`config.mk`:
```
export PLATFORM = ihp-sg13g2
export DESIGN_NAME = nn_mac_sequencer
export DESIGN_NICKNAME = d
export VERILOG_FILES = /design/src/rtl/nn_seq_pkg.sv /design/src/rtl/nn_sm_mac.sv /design/src/rtl/nn_mac_sequencer.sv
export SDC_FILE = /design/constraint.sdc
export NUM_CORES = 1
export LEC_CHECK = 0
export ABC_AREA = 1
export CAP_MARGIN = 20
export CELL_PAD_IN_SITES_DETAIL_PLACEMENT = 1
export CELL_PAD_IN_SITES_GLOBAL_PLACEMENT = 1
export CORE_AREA = 20 20 293 296
export CTS_CLUSTER_DIAMETER = 40
export DETAILED_ROUTE_END_ITERATION = 10
export DIE_AREA = 0 0 313 316
export DONT_BUFFER_PORTS = 1
export GPL_TIMING_DRIVEN = 0
export PLACE_DENSITY_LB_ADDON = 0.1
export SLEW_MARGIN = 25
export SYNTH_ARGS = -nofsm -noshare
export SYNTH_HDL_FRONTEND = slang
export SYNTH_HIERARCHICAL = 1
export SYNTH_SLANG_ARGS = --single-unit
export TNS_END_PERCENT = 100
```
`constraint.sdc`:
```
create_clock -name clk -period 8.9 [get_ports clk]
set_input_delay 0 -clock clk [delete_from_list [all_inputs] [get_ports clk]]
set_output_delay 0 -clock clk [all_outputs]
set_load 0.03 [all_outputs]
```
`src/rtl/nn_seq_pkg.sv`:
```
// Shared types, sizes and the default weight table for the time-multiplexed 2-2-1 XOR network.
package nn_seq_pkg;

  localparam int unsigned SM_W        = 17;
  localparam int unsigned MAG_W       = 16;
  localparam int unsigned PROD_W      = 32;
  localparam int unsigned ACT_W       = 33;
  localparam int unsigned ACC_W       = 34;
  localparam int unsigned NUM_WEIGHTS = 9;
  localparam int unsigned N_TERMS     = 3;
  localparam int unsigned WIDX_W      = 4;
  localparam int unsigned CNT_W       = 2;

  typedef struct packed {
    logic             sign;
    logic [MAG_W-1:0] mag;
  } sm_word_t;

  typedef struct packed {
    logic              sign;
    logic [PROD_W-1:0] mag;
  } act_word_t;

  typedef logic signed [ACC_W-1:0] acc_t;

  typedef enum logic [1:0] {
    ST_IDLE = 2'd0,
    ST_MAC  = 2'd1,
    ST_ACT  = 2'd2,
    ST_DONE = 2'd3
  } state_e;

  localparam acc_t ACC_SAT = acc_t'({2'b00, {PROD_W{1'b1}}});

  // Entry [i] is weight index i = neuron*3 + term (term 2 is the bias).
  localparam logic [NUM_WEIGHTS-1:0][SM_W-1:0] DEFAULT_WEIGHTS = {
    17'h1FFFF, 17'h007FF, 17'h007FF,
    17'h0FFFF, 17'h107FF, 17'h107FF,
    17'h1001F, 17'h007FF, 17'h007FF
  };

  // Two's complement accumulator to sign-magnitude; zero always comes out as +0.
  function automatic act_word_t acc_to_act(input acc_t acc);
    act_word_t r;
    acc_t      neg;
    neg    = -acc;
    r.sign = acc[ACC_W-1];
    r.mag  = acc[ACC_W-1] ? neg[PROD_W-1:0] : acc[PROD_W-1:0];
    return r;
  endfunction

endpackage

```
`src/rtl/nn_sm_mac.sv`:
```
// Combinational sign-magnitude multiply (or shifted bias) followed by a saturating accumulate.
module nn_sm_mac
  import nn_seq_pkg::*;
#(
  parameter int unsigned BIAS_SHIFT = 0
) (
  input  sm_word_t operand_i,
  input  sm_word_t weight_i,
  input  logic     bias_i,
  input  acc_t     acc_i,
  output acc_t     acc_c_o
);

  logic [PROD_W-1:0] mag_c;
  logic              neg_c;
  acc_t              mag_ext_c;
  acc_t              term_c;
  acc_t              sum_c;

  always_comb begin
    mag_c     = '0;
    neg_c     = 1'b0;
    mag_ext_c = '0;
    term_c    = '0;
    sum_c     = '0;
    acc_c_o   = acc_i;

    if (bias_i) begin
      mag_c = PROD_W'(weight_i.mag) << BIAS_SHIFT;
      neg_c = weight_i.sign;
    end else begin
      mag_c = PROD_W'(operand_i.mag) * PROD_W'(weight_i.mag);
      neg_c = operand_i.sign ^ weight_i.sign;
    end

    mag_ext_c = acc_t'({2'b00, mag_c});
    term_c    = neg_c ? -mag_ext_c : mag_ext_c;
    sum_c     = acc_i + term_c;

    // Clamp every step so the running sum always fits the 32-bit magnitude of act_in.
    if (sum_c > ACC_SAT) begin
      acc_c_o = ACC_SAT;
    end else if (sum_c < -ACC_SAT) begin
      acc_c_o = -ACC_SAT;
    end else begin
      acc_c_o = sum_c;
    end
  end

endmodule

```
`src/rtl/nn_mac_sequencer.sv`:
```
// Sequences one shared MAC over the nine terms of the 2-2-1 XOR network (h1, h2, then y).
// Define NN_SEQ_CFG_EN to add a runtime-writable weight table (cfg_we/cfg_addr/cfg_data).
module nn_mac_sequencer
  import nn_seq_pkg::*;
#(
  parameter int unsigned BIAS_SHIFT = 0
) (
  input  logic              clk,
  input  logic              rst_n,
  input  logic              start,
  input  logic [SM_W-1:0]   x1,
  input  logic [SM_W-1:0]   x2,
`ifdef NN_SEQ_CFG_EN
  input  logic              cfg_we,
  input  logic [WIDX_W-1:0] cfg_addr,
  input  logic [SM_W-1:0]   cfg_data,
`endif
  output logic              busy,
  output logic              done,
  output logic [SM_W-1:0]   y_out,
  output logic [ACT_W-1:0]  act_in,
  input  logic [SM_W-1:0]   act_out,
  output logic              act_valid
);

  state_e           state_q, state_d;
  sm_word_t         x1_q, x1_d;
  sm_word_t         x2_q, x2_d;
  sm_word_t         h1_q, h1_d;
  sm_word_t         h2_q, h2_d;
  sm_word_t         y_q, y_d;
  acc_t             acc_q, acc_d;
  act_word_t        act_q, act_d;
  logic [CNT_W-1:0] neuron_q, neuron_d;
  logic [CNT_W-1:0] term_q, term_d;
  logic             busy_q, busy_d;
  logic             done_q, done_d;
  logic             act_valid_q, act_valid_d;

  logic [WIDX_W-1:0] widx_c;
  sm_word_t          wt_c;
  sm_word_t          operand_c;
  acc_t              mac_acc_c;

  assign widx_c = WIDX_W'(neuron_q) * WIDX_W'(N_TERMS) + WIDX_W'(term_q);

`ifdef NN_SEQ_CFG_EN
  sm_word_t wt_q [NUM_WEIGHTS];

  // Table may only change while fully idle so an inference never sees a mixed table.
  always_ff @(posedge clk or negedge rst_n) begin
    if (!rst_n) begin
      for (int i = 0; i < NUM_WEIGHTS; i++) begin
        wt_q[i] <= sm_word_t'(DEFAULT_WEIGHTS[i]);
      end
    end else if (cfg_we && (state_q == ST_IDLE) && (cfg_addr < WIDX_W'(NUM_WEIGHTS))) begin
      wt_q[cfg_addr] <= sm_word_t'(cfg_data);
    end
  end

  assign wt_c = wt_q[widx_c];
`else
  assign wt_c = sm_word_t'(DEFAULT_WEIGHTS[widx_c]);
`endif

  always_comb begin
    operand_c = '0;
    case (term_q)
      2'd0:    operand_c = (neuron_q == 2'd2) ? h1_q : x1_q;
      2'd1:    operand_c = (neuron_q == 2'd2) ? h2_q : x2_q;
      default: operand_c = '0;
    endcase
  end

  nn_sm_mac #(
    .BIAS_SHIFT (BIAS_SHIFT)
  ) u_mac (
    .operand_i (operand_c),
    .weight_i  (wt_c),
    .bias_i    (term_q == CNT_W'(N_TERMS - 1)),
    .acc_i     (acc_q),
    .acc_c_o   (mac_acc_c)
  );

  always_comb begin
    state_d     = state_q;
    x1_d        = x1_q;
    x2_d        = x2_q;
    h1_d        = h1_q;
    h2_d        = h2_q;
    y_d         = y_q;
    acc_d       = acc_q;
    act_d       = act_q;
    neuron_d    = neuron_q;
    term_d      = term_q;

    case (state_q)
      ST_IDLE: begin
        if (start) begin
          x1_d     = sm_word_t'(x1);
          x2_d     = sm_word_t'(x2);
          acc_d    = '0;
          neuron_d = '0;
          term_d   = '0;
          state_d  = ST_MAC;
        end
      end
      ST_MAC: begin
        acc_d  = mac_acc_c;
        act_d  = acc_to_act(mac_acc_c);
        term_d = term_q + CNT_W'(1);
        if (term_q == CNT_W'(N_TERMS - 1)) begin
          term_d  = '0;
          state_d = ST_ACT;
        end
      end
      ST_ACT: begin
        case (neuron_q)
          2'd0:    h1_d = sm_word_t'(act_out);
          2'd1:    h2_d = sm_word_t'(act_out);
          default: y_d  = sm_word_t'(act_out);
        endcase
        acc_d    = '0;
        term_d   = '0;
        neuron_d = neuron_q + CNT_W'(1);
        state_d  = (neuron_q == 2'd2) ? ST_DONE : ST_MAC;
      end
      ST_DONE: begin
        state_d = ST_IDLE;
      end
      default: begin
        state_d = ST_IDLE;
      end
    endcase

    // busy rises one cycle after the start edge and drops together with the done pulse.
    busy_d      = (state_q == ST_MAC) || (state_q == ST_ACT);
    done_d      = (state_q == ST_DONE);
    act_valid_d = (state_d == ST_ACT);
  end

  always_ff @(posedge clk or negedge rst_n) begin
    if (!rst_n) begin
      state_q     <= ST_IDLE;
      x1_q        <= '0;
      x2_q        <= '0;
      h1_q        <= '0;
      h2_q        <= '0;
      y_q         <= '0;
      acc_q       <= '0;
      act_q       <= '0;
      neuron_q    <= '0;
      term_q      <= '0;
      busy_q      <= 1'b0;
      done_q      <= 1'b0;
      act_valid_q <= 1'b0;
    end else begin
      state_q     <= state_d;
      x1_q        <= x1_d;
      x2_q        <= x2_d;
      h1_q        <= h1_d;
      h2_q        <= h2_d;
      y_q         <= y_d;
      acc_q       <= acc_d;
      act_q       <= act_d;
      neuron_q    <= neuron_d;
      term_q      <= term_d;
      busy_q      <= busy_d;
      done_q      <= done_d;
      act_valid_q <= act_valid_d;
    end
  end

  assign busy      = busy_q;
  assign done      = done_q;
  assign y_out     = y_q;
  assign act_in    = act_q;
  assign act_valid = act_valid_q;

endmodule

```
Word-level counts from Yosys, hierarchy flattened
Memory sizes are Yosys's and may differ from the RTL's.
Index checks and enable logic that the tools add are counted.
{ "totals": {"reg_bits": 161, "rom_bits": 272, "in_bits": 54, "out_inout_bits": 53, "elab_cells": 75, "memories": 1} }
{ "memory_table": {"columns": ["name", "words", "width", "read_ports", "rd_clocked_by_memory_dff", "write_ports", "line", "source"], "rows": [
  ["(name not given)", 16, 17, 1, 0, 0, "nn_mac_sequencer.sv:63", "assign wt_c = sm_word_t'(DEFAULT_WEIGHTS[widx_c]);"]
]} }
{ "op_classes": {"n_addsub": 6, "mul": 2, "order_cmp": 3, "n_eq_ne": 9, "muxes": 20, "bitwise": 2, "n_reduce_logical": 13} }
{ "op_table": {"columns": ["operator", "n"], "rows": [
  ["two-way mux 34 bit", 4],
  ["case mux 34 bit (3 select lines)", 1],
  ["two-way mux 32 bit", 2],
  ["two-way mux 17 bit", 3],
  ["adder 34 bit", 1],
  ["greater-than comparator 34 x 33 -> 1 bit, second input constant", 1],
  ["< comparator 34 x 33 -> 1 bit, second input constant", 1],
  ["negator 32 -> 34 bit", 1],
  ["case mux 17 bit (2 select lines)", 1],
  ["multiplier 16 x 16 -> 32 bit", 1],
  ["negator 32 bit", 1],
  ["AND reduction 2 bit", 6],
  ["equality test 2 bit, second input constant", 5],
  ["two-way mux 2 bit", 5],
  ["case mux 2 bit (4 select lines)", 1],
  ["equality test 2 x 1 -> 1 bit, second input constant", 3],
  ["zero test 2 bit", 3],
  ["case mux 2 bit (3 select lines)", 1],
  ["< comparator 4 x 5 -> 1 bit, second input constant", 1],
  ["adder 2 x 1 -> 2 bit, second input constant", 2],
  ["adder 4 x 2 -> 4 bit", 1],
  ["multiplier 2 x 2 -> 4 bit, second input constant", 1],
  ["case mux 2 bit (2 select lines)", 1],
  ["nonzero test 3 bit", 1],
  ["7 further kinds", 7]
]} }

Depth between registers and ports, before layout
Gate-level depths: netlist of the first run.
{ "depth": {"depth_word": 14, "depth_mapped": 87, "mapped_depth_nobuf": 83} }

Cells and area by module
Netlist of the first run, hierarchy kept.
{ "modules_own_cells": {"columns": ["mod", "n_inst", "cells_per_inst", "area_each_um2", "seq_area_each_um2"], "rows": [
  ["nn_sm_mac", 1, 2494, 23552.0, 0.0],
  ["nn_mac_sequencer", 1, 786, 13397.2, 7887.2]
]} }

Worst setup path before layout of the first run
No wires, ideal clock.
{ "synth_path": {"kind": "reg-to-reg", "from": "register neuron_q[0]", "to": "register act_q (netlist bit act_in[28])", "setup_ns": 0.121, "arrival_time_ns": 6.522, "t_required_ns": 8.779, "slack_ns": 2.257, "path_stages_with_launch": 64, "path_buffers": 6, "period_less_slack_ns": 6.643, "cell_sequence": "dfrbpq_1 buf_1 nor2_1 buf_1 inv_1 buf_1 nand2b_1 nand3_1 o21ai_1 buf_8 buf_8 nand2_1 xor2_1 xnor2_1 xor2_1 xor2_1 xnor2_1 xor2_1 [28 not listed] nand2_1 nand2_1 nor2_1 nand2_1 nand2_2 nor2b_2 buf_8 a21oi_1 nor2_2 nand4_1 nor3_2 nand4_1 nor3_2 nand4_1 nor3_2 nand3_1 a21oi_1 nand2_1"} }
{ "synth_lines": {"columns": ["item", "line", "source"], "rows": [
  ["from (decl)", "nn_mac_sequencer.sv:34", "logic [CNT_W-1:0] neuron_q, neuron_d;"],
  ["from (signal assigned)", "nn_mac_sequencer.sv:166", "neuron_q <= neuron_d;"],
  ["to (signal assigned)", "nn_mac_sequencer.sv:165", "act_q <= act_d;"],
  ["to (decl)", "nn_mac_sequencer.sv:33", "act_word_t act_q, act_d;"]
]} }

==> summary.md, run 1 <==
| Metric | Value |
|---|---|
| Share of post-route cells with drive strength above 1 | `0.108` |
| Largest net degree at the start of global routing | `82` |
| CTS Buf Count | `49` |
| Top routing layer used | `Metal5` |
| Final Util | `0.557` |
| Die Span X | `313 microns` |
| Core area | `74200 sq um` |
| Wire length per cell | `28.0 microns` |
| DP HPWL | `77300 microns` |
| Worst-margin pin slew | `0.497 ns` |
| CP Class | `flip-flop to flip-flop` |
| Synth top area cells | `dfrbpq_1 21%, nand2_1 15%, xnor2_1 10%` |
| Synth cell types | `36` |
| R2r worst-path depth | `67` |
| H-tree levels | `5` |
| Mapped cell area | `37000 sq um` |
| Worst hold margin | `0.0646 ns` |
| CTS root buffer | `buf_8` |
| Post-route antenna net violation count | `0` |
| Crit path DAT | `8.65 ns` |
| Grt ovf | `0` |
| IO Port Bufs | `0` |
| Synth Register Bits | `161` |
| Most numerous cell in the Yosys netlist | `nand2_1` |
| Top FF cell, synth | `dfrbpq_1` |
| Metal3 Routed Length | `42000 microns` |
| First-pass GRT wire length | `149000 microns` |
| Pins over their fanout limit | `1` |
| CTS tree | `built` |
| Fillcell total | `5653` |
| Yosys top cell by area | `dfrbpq_1` |
| Setup crit end kind | `flip-flop` |
| Top Ports | `107` |
| Min Tclk post-route | `8.39 ns` |
| Max frequency | `119 MHz` |
| Bufs on Longest Clock Path | `3` |
| Post-Synthesis Cells | `3280` |
| Metal2 wire length | `54000 microns` |
| Final Hold Vio Count | `0` |
| Vias | `21900` |
| Worst reg2reg setup slack | `0.51 ns` |
| Area grow syn2layout | `11.9%` |
| Reg-to-reg critical path endpoint | `act_in[28]` |
| Post-synthesis sequential area ratio | `0.213` |
| Row cnt | `72` |
| Iteration count of the initial detailed-routing pass | `5` |
| Gp weighted congestion | `0.528` |
| Die height | `316 microns` |
| Commonest cells in the netlist | `757 x nand2_1, 372 x inv_1, 263 x nor2_1, 258 x xnor2_1, 242 x nand3_1` |
| Crit path top cell by count | `xor2_1` |
| Clock Latency Late Sink | `0.38 ns` |
| Required time worst endpoint | `9.16 ns` |
| Hold Crit Class | `primary input to flip-flop` |
| Antenna cells | `0` |
| Tap cell count | `0` |
| Starting DRT DRC Count | `1184` |
| Clk_skew | `0.0124 ns` |
| Slowest stage delay, CP | `0.20 ns` |
| Clock sinks | `161` |
| Max cap viols | `0` |
| Initial antenna violation count | `0` |
| Initial Utilization | `0.498` |
| Area of the multi-input gates | `25200 sq um` |
| Hold path startpoint | `start` |
| Detailed-route vias per instance | `6.09` |
| Worst setup slack after placement | `-0.264 ns` |
| Die ar. | `98900 sq um` |
| Outcome | `complete, but fails checks` |
| Ys Warns | `4` |
| WHS Endpoint | `x1_q[15]` |
| Avg Inst Size Synth | `11.3 sq um` |
| Non-Filler Instances | `3604` |
| Relative slew slack | `0.802` |
| Placed cells | `3364` |
| Slowest stage cell on the critical path | `dfrbpq_2` |
| Yosys top cell area share | `0.213` |
| Clock Pin Slew Worst Setup and Hold Paths | `0.03 ns` |
| Failing checks | `fanout limit` |
| Hold Path Depth | `3` |
| Final WL | `101000 microns` |
| Drt drc | `0` |
| Vias in the first global route | `21600` |
| Slew Limit Fails | `0` |
| Total global routing track utilization | `0.127` |
| CP max FO | `8` |
| Reg area | `7890 sq um` |
| Final Net Count | `3659` |
| Crit share post-route | `0.943` |
| Worst setup margin | `0.511 ns` |
| Routed wl Metal4 | `4670 microns` |
| Final Setup Violations | `0` |
| RR Startpoint | `neuron_q[1]` |
| Worst setup SP type | `flip-flop` |
==> flip-flops by register name, indices dropped and copies added, names as in the netlist <==
name / cells
term_q: 2
h1_q: 17
act_valid: 1
x2_q: 17
x1_q: 17
done: 1
neuron_q: 2
y_out: 17
act_in: 33
busy: 1
acc_q: 34
state_q: 2
h2_q: 17
==> metal layers <==
layer	track usage	up-vias
Metal2	0.325	10300
Metal3	0.191	646
Metal4	0.00548	8
Metal5	0	-
Metal1	-	11000
==> worst max-delay path: cells and delay by family (launching register included) <==
family	cells	cell delay, ns
and+or+nand+nor	33	3.53
xor gates and xnor gates	12	2.07
buffers and inverters	16	1.73
AOI/OAI and AO/OA	6	0.75
DFF	1	0.20
==> cell families after synthesis <==
group | synth area share
mux | 0.0167
compound gates | 0.117
buf+inv | 0.106
simple gates | 0.371
xor+xnor | 0.174
other cells | 0.000196
flops | 0.213
==> how the worst max path moves through the flow <==
stage / depth (start not counted) / to / from
global placement: 60 / act_in[28] / neuron_q[0]
floorplan: 63 / act_in[28] / neuron_q[0]
global route: 76 / act_in[28] / term_q[1]
finish: 67 / act_in[28] / neuron_q[1]
detailed placement: 71 / act_in[28] / neuron_q[0]
CTS: 76 / act_in[28] / neuron_q[0]
==> placed cells by master, fill, tap and decap left out, drive strengths merged <==
cell type,netlist,layout
dfrbpq,161,161
dlygate4sd3,0,54
nand4,9,9
xor2,186,186
nor3,6,6
nor2,281,281
and3,3,3
nand3,242,242
o21ai,168,168
nand3b,6,6
xnor2,258,258
or2,8,8
a21oi,202,202
and2,38,38
a221oi,1,1
nor4,1,1
nor2b,85,85
a22oi,26,26
inv,389,390
a21o,39,39
tiehi,1,5
buf,139,404
nand2b,126,126
nand2,871,871
mux2,34,34
==> what timing repair did <==
| item | CTS | global route |
|---|---|---|
| endpoints found under the hold margin | 168 | 0 |
| setup endpoints to repair | 14 | 27 |
| pin swaps | 4 | 107 |
| hold buffers | 54 | 0 |
| setup buffers | 6 | 101 |
| resized for setup | 2 | 85 |
==> through the flow <==
step / cell area, sq um / setup TNS, ns
2_1_floorplan: 37000 / 0
3_3_place_gp: 37000 / 0
3_5_place_dp: 37600 / -2.20
4_1_cts: 40000 / 0
5_1_grt: 41400 / -1.99
6_report: 41400 / 0
==> layout make-up <==
| class | instances | area share |
|---|---|---|
| multi-input combinational | 2590 | 0.609 |
| inverter | 389 | 0.0521 |
| clock buffer | 49 | 0.0364 |
| tie | 5 | 0.000878 |
| clock inverter | 1 | 0.000132 |
| sequential | 161 | 0.191 |
| buffer | 138 | 0.0437 |
| timing repair buffer | 271 | 0.0667 |
Power of run 1 is not shown: default switching activity piles up to over one toggle a cycle in this logic, so the estimate is an artifact.
==> run 2, diff against run 1 <==
--- a/config.mk
+++ b/config.mk
@@ -9,10 +9,10 @@
 export CAP_MARGIN = 20
 export CELL_PAD_IN_SITES_DETAIL_PLACEMENT = 1
 export CELL_PAD_IN_SITES_GLOBAL_PLACEMENT = 1
-export CORE_AREA = 20 20 293 296
+export CORE_AREA = 20 20 308 311
 export CTS_CLUSTER_DIAMETER = 40
 export DETAILED_ROUTE_END_ITERATION = 10
-export DIE_AREA = 0 0 313 316
+export DIE_AREA = 0 0 328 331
 export DONT_BUFFER_PORTS = 1
 export GPL_TIMING_DRIVEN = 0
 export PLACE_DENSITY_LB_ADDON = 0.1
==> summary.md, run 2 (synthesis results as in run 1) <==
| Metric | Value |
|---|---|
| Clock Pin Slew Worst Setup and Hold Paths | `0.02 ns (was 0.03 ns)` |
| Fillcell total | `6318 (was 5653)` |
| Max frequency | `122 MHz (was 119 MHz)` |
| Worst setup SP type | `flip-flop (unchanged)` |
| Drt drc | `0 (unchanged)` |
| Relative slew slack | `0.828 (was 0.802)` |
| Final TNS setup | `0 ns (unchanged)` |
| Required time worst endpoint | `9.09 ns (was 9.16 ns)` |
| Reg-to-reg critical path endpoint | `act_in[31] (was act_in[28])` |
| Outcome | `complete, but fails checks (unchanged)` |
| Worst hold margin | `0.160 ns (was 0.0646 ns)` |
| Biggest register | `acc_q (unchanged)` |
| Total global routing track utilization | `0.118 (was 0.127)` |
| Grt ovf | `0 (unchanged)` |
| Most common cell after layout, fill and taps aside | `nand2_1 (unchanged)` |
| Crit path DAT | `8.42 ns (was 8.65 ns)` |
| CP Class | `flip-flop to flip-flop (unchanged)` |
| Gp weighted congestion | `0.520 (was 0.528)` |
| First-pass GRT wire length | `151000 microns (was 149000 microns)` |
| Final WL | `101000 microns (about the same)` |
| Metal2 wire length | `56800 microns (was 54000 microns)` |
| Clock Latency Late Sink | `0.32 ns (was 0.38 ns)` |
| Max cap viols | `0 (unchanged)` |
| Clock sinks | `161 (unchanged)` |
| Worst path bufs/invs | `17 (was 16)` |
| Worst setup margin | `0.670 ns (was 0.511 ns)` |
| Post-route antenna net violation count | `0 (unchanged)` |
| Die ar. | `109000 sq um (was 98900 sq um)` |
| Row cnt | `76 (was 72)` |
| Die Span X | `328 microns (was 313 microns)` |
| Initial antenna violation count | `0 (unchanged)` |
| Instance count on the critical path | `73 (was 67)` |
| Worst reg2reg setup slack | `0.67 ns (was 0.51 ns)` |
| Vias | `21600 (was 21900)` |
| Max FFs per register | `34 (unchanged)` |
| Min Tclk post-route | `8.23 ns (was 8.39 ns)` |
| Worst setup path endpoint | `act_in[31] (was act_in[28])` |
| Iteration count of the initial detailed-routing pass | `5 (unchanged)` |
| Slew Limit Fails | `0 (unchanged)` |
| Largest net degree at the start of global routing | `134 (was 82)` |
| Area grow syn2layout | `12.7% (was 11.9%)` |
| Final Net Count | `3621 (was 3659)` |
| Worst setup slack after placement | `-0.363 ns (was -0.264 ns)` |
| Detailed-route vias per instance | `6.05 (was 6.09)` |
| Area of the multi-input gates | `25200 sq um (about the same)` |
| Crit share post-route | `0.925 (was 0.943)` |
| Crit path top cell by count | `nand2_2 (was xor2_1)` |
| Top Ports | `107 (unchanged)` |
| Slowest stage delay, CP | `0.23 ns (was 0.20 ns)` |
| RR Startpoint | `term_q[0] (was neuron_q[1])` |
| DP HPWL | `78800 microns (was 77300 microns)` |
| Failing checks | `fanout limit (unchanged)` |
| Metal3 Routed Length | `40200 microns (was 42000 microns)` |
| Hold Crit Class | `primary input to flip-flop (unchanged)` |
| Starting DRT DRC Count | `1106 (was 1184)` |
| Slowest stage cell on the critical path | `dfrbpq_1 (was dfrbpq_2)` |
| Routed wl Metal4 | `4390 microns (was 4670 microns)` |
| Final Setup Violations | `0 (unchanged)` |
| R2r worst-path depth | `73 (was 67)` |
| CTS root buffer | `buf_16 (was buf_8)` |
| CTS Buf Count | `49 (unchanged)` |
| Reg area | `7890 sq um (about the same)` |
| Setup crit end kind | `flip-flop (unchanged)` |
| Worst-margin pin slew | `0.431 ns (was 0.497 ns)` |
| Core area | `82600 sq um (was 74200 sq um)` |
| CP top delay family | `simple AND/OR/NAND/NOR gates (unchanged)` |
| Commonest cells after routing, fill and taps aside | `756 x nand2_1, 371 x inv_1, 262 x nor2_1, 258 x xnor2_1, 242 x nand3_1 (was 749 x nand2_1, 371 x inv_1, 258 x xnor2_1, 256 x nor2_1, 242 x nand3_1)` |
| Tap cell count | `0 (unchanged)` |
| Final Hold Vio Count | `0 (unchanged)` |
| IO Port Bufs | `0 (unchanged)` |
| CTS tree | `built (unchanged)` |
| Share of post-route cells with drive strength above 1 | `0.105 (was 0.108)` |
| Bufs on Longest Clock Path | `3 (unchanged)` |
| CP max FO | `8 (unchanged)` |
| Pins over their fanout limit | `1 (unchanged)` |
| Final Util | `0.504 (was 0.557)` |
| Crit path from | `term_q[0] (was neuron_q[1])` |
| Wire length per cell | `28.4 microns (was 28.0 microns)` |
| Die height | `331 microns (was 316 microns)` |
| Vias in the first global route | `21500 (was 21600)` |
| H-tree levels | `5 (unchanged)` |
| Clk_skew | `0.0306 ns (was 0.0124 ns)` |
| Antenna cells | `0 (unchanged)` |
| Initial Utilization | `0.447 (was 0.498)` |
==> run 2: cell count changes in the layout (fill, tap and decap cells not counted), sizes merged <==
cell / previous run / this run
buf: 404 / 366
==> run 2: final cells by class <==
type,instances,share of cell area
buffer,138,0.0436
clock inverter,1,0.000131
inverter,389,0.0517
sequential,161,0.189
clock buffer,49,0.0534
tie,5,0.000871
multi-input combinational,2590,0.604
timing repair buffer,233,0.0571
==> run 2: worst min path at each step <==
stage / startpoint / endpoint / cells after the start
detailed placement: x2[7] / x2_q[7] / 1
finish: start / x1_q[15] / 3
global route: x1[10] / x1_q[10] / 2
CTS: start / x2_q[0] / 3
global placement: x1[13] / x1_q[13] / 1
floorplan: rst_n / acc_q[0] / 0
==> run 2: what timing repair did <==
item | CTS | global route
gates resized for setup | 5 | 63
gates cloned | 0 | 0
hold buffers | 54 | 0
hold endpoints to repair | 220 | 0
setup buffers | 5 | 63
pin swaps | 4 | 64
endpoints found under the setup margin | 14 | 25
==> run 2: per-stage QoR <==
| step | cell area (sq um) | std cells |
|---|---|---|
| after global routing | 41700 | 3566 |
| after CTS | 40700 | 3472 |
| final | 41700 | 3566 |
| after floorplan | 37000 | 3284 |
| after detailed placement | 37600 | 3363 |
| after global placement | 37000 | 3284 |
==> run 2: layer usage <==
layer | GRT usage | share of wire | vias up
Metal1 | - | - | 10900
Metal2 | 0.311 | 0.56 | 10100
Metal3 | 0.171 | 0.40 | 515
Metal4 | 0.00683 | 0.043 | 2
Metal5 | 0 | 0.000069 | -
==> run 2: worst min-delay path, stage by stage <==
cell and delay (ns):
nand2_1 0.05, buf_1 0.20, mux2_1 0.17
Power of run 2 is left out for the same reason.
==> run 3, diff against run 2 <==
==> constraint.sdc (replaced) <==
create_clock -name clk -period 8.9 [get_ports clk]
set_input_delay 0.89 -clock clk [delete_from_list [all_inputs] [get_ports clk]]
set_output_delay 0.89 -clock clk [all_outputs]
set_load 0.03 [all_outputs]
==> summary.md, run 3 (synthesis results as in run 1) <==
| Metric | Value |
|---|---|
| Most common cell after layout, fill and taps aside | `nand2_1 (unchanged)` |
| Final non-filler cell area | `40500 sq um (was 41700 sq um)` |
| Hold Crit Class | `flip-flop to flip-flop (was primary input to flip-flop)` |
| CP Class | `flip-flop to flip-flop (unchanged)` |
| Biggest register | `acc_q (unchanged)` |
| Wire length per cell | `27.3 microns (was 28.4 microns)` |
| Final Setup Violations | `0 (unchanged)` |
| Starting DRT DRC Count | `973 (was 1106)` |
| Total global routing track utilization | `0.113 (was 0.118)` |
| Tap cell count | `0 (unchanged)` |
| Setup crit end kind | `flip-flop (unchanged)` |
| Post-route antenna net violation count | `0 (unchanged)` |
| Gp weighted congestion | `0.520 (unchanged)` |
| Slew Limit Fails | `0 (unchanged)` |
| Crit path top cell by count | `nand2_2 (unchanged)` |
| Vias | `20800 (was 21600)` |
| Die ar. | `109000 sq um (unchanged)` |
| Outcome | `complete, but fails checks (unchanged)` |
| Clock Pin Slew Worst Setup and Hold Paths | `0.02 ns (about the same)` |
| Commonest cells after routing, fill and taps aside | `756 x nand2_1, 371 x inv_1, 262 x nor2_1, 258 x xnor2_1, 242 x nand3_1 (unchanged)` |
| Metal3 Routed Length | `38600 microns (was 40200 microns)` |
| CTS Buf Count | `49 (unchanged)` |
| Post-Place Cell Area | `37600 sq um (unchanged)` |
| Worst-margin pin slew | `0.424 ns (was 0.431 ns)` |
| Max cap viols | `0 (unchanged)` |
| Max frequency | `121 MHz (was 122 MHz)` |
| Die height | `331 microns (unchanged)` |
| Initial Utilization | `0.447 (unchanged)` |
| Iteration count of the initial detailed-routing pass | `5 (unchanged)` |
| Final Net Count | `3530 (was 3621)` |
| Die Span X | `328 microns (unchanged)` |
| Top routing layer used | `Metal5 (unchanged)` |
| Top Ports | `107 (unchanged)` |
| Antenna cells | `0 (unchanged)` |
| Required time worst endpoint | `9.09 ns (about the same)` |
| Bufs on Longest Clock Path | `3 (unchanged)` |
| Largest net degree at the start of global routing | `162 (was 134)` |
| Initial antenna violation count | `0 (unchanged)` |
| Share of post-route cells with drive strength above 1 | `0.108 (was 0.105)` |
| CP top delay family | `simple AND/OR/NAND/NOR gates (unchanged)` |
| Slowest stage delay, CP | `0.23 ns (about the same)` |
| Final TNS setup | `0 ns (unchanged)` |
| IO Port Bufs | `0 (unchanged)` |
| Worst path bufs/invs | `17 (unchanged)` |
| CTS root buffer | `buf_16 (unchanged)` |
| Worst setup SP type | `flip-flop (unchanged)` |
| Metal2 wire length | `52500 microns (was 56800 microns)` |
| Reg area | `7890 sq um (unchanged)` |
| Fillcell total | `6361 (was 6318)` |
| Core area | `82600 sq um (unchanged)` |
| Crit path DAT | `8.43 ns (was 8.42 ns)` |
| Grt ovf | `0 (unchanged)` |
| Pins over their fanout limit | `1 (unchanged)` |
| Crit share post-route | `0.926 (was 0.925)` |
| Drt drc | `0 (unchanged)` |
| Routed wl Metal4 | `3620 microns (was 4390 microns)` |
| Worst hold margin | `0.293 ns (was 0.160 ns)` |
| Area grow syn2layout | `9.57% (was 12.7%)` |
| Clock Latency Late Sink | `0.31 ns (was 0.32 ns)` |
| Row cnt | `76 (unchanged)` |
| Area of the multi-input gates | `25200 sq um (unchanged)` |
| Detailed-route vias per instance | `5.98 (was 6.05)` |
| CP max FO | `8 (unchanged)` |
| DP HPWL | `78800 microns (unchanged)` |
| Clk_skew | `0.0222 ns (was 0.0306 ns)` |
| Relative slew slack | `0.831 (was 0.828)` |
| First-pass GRT wire length | `146000 microns (was 151000 microns)` |
| Failing checks | `fanout limit (unchanged)` |
| Max FFs per register | `34 (unchanged)` |
| Slowest stage cell on the critical path | `dfrbpq_1 (unchanged)` |
| CTS tree | `built (unchanged)` |
| Vias in the first global route | `21100 (was 21500)` |
| H-tree levels | `5 (unchanged)` |
| Min Tclk post-route | `8.25 ns (was 8.23 ns)` |
| Final Hold Vio Count | `0 (unchanged)` |
| Final WL | `94800 microns (was 101000 microns)` |
| Clock sinks | `161 (unchanged)` |
run 3: path summary, 6_finish.rpt:
path | slack [ns] | depth (start not counted) | start | end
worst max-delay path | 0.65 | 73 | term_q[0] | act_in[31]
worst min-delay path | 0.29 | 2 | acc_q[15] | acc_q[15]
worst max register to register | 0.65 | 73 | term_q[0] | act_in[31]
worst min register to register | 0.29 | 2 | acc_q[15] | acc_q[15]
max in group asynchronous | 8.06 | 0 | rst_n | x1_q[1]
min in group asynchronous | 0.70 | 0 | rst_n | act_in[11]
run 3: routing by layer:
layer / track usage / vias to the layer above
Metal1: - / 10700
Metal2: 0.295 / 9605
Metal3: 0.168 / 439
Metal4: 0.00496 / 2
Metal5: 0 / -
run 3: worst reg2reg max path, delay by kind of cell, from the launching register on:
kind | cells | stage delay (ns)
flip-flops | 1 | 0.23
buffers and inverters | 17 | 1.95
AO/OA/AOI/OAI | 3 | 0.27
AND/OR/NAND/NOR | 42 | 3.89
XOR/XNOR | 11 | 1.83
run 3: stage by stage:
step	utilization	instances	worst slack (ns)
finish	0.490	3475	0.655
global route	0.490	3475	-0.105
CTS	0.482	3418	0.0308
detailed placement	0.455	3363	-0.363
global placement	0.448	3284	0.533
floorplan	-	3284	2.26
run 3: layout make-up:
type	instances	share of cell area
tie cells	5	0.000896
plain buffers	138	0.0449
multi-input cells	2590	0.621
clock buffers	49	0.0549
clock inverters	1	0.000134
repair buffers	142	0.0298
inverters	389	0.0532
flip-flops and latches	161	0.195
run 3: what timing repair did:
action / CTS / global route
hold buffers: 0 / 0
setup buffers: 5 / 54
setup endpoints to repair: 14 / 24
pin swaps: 4 / 61
resized for setup: 5 / 60
Power of run 3 is left out for the same reason.
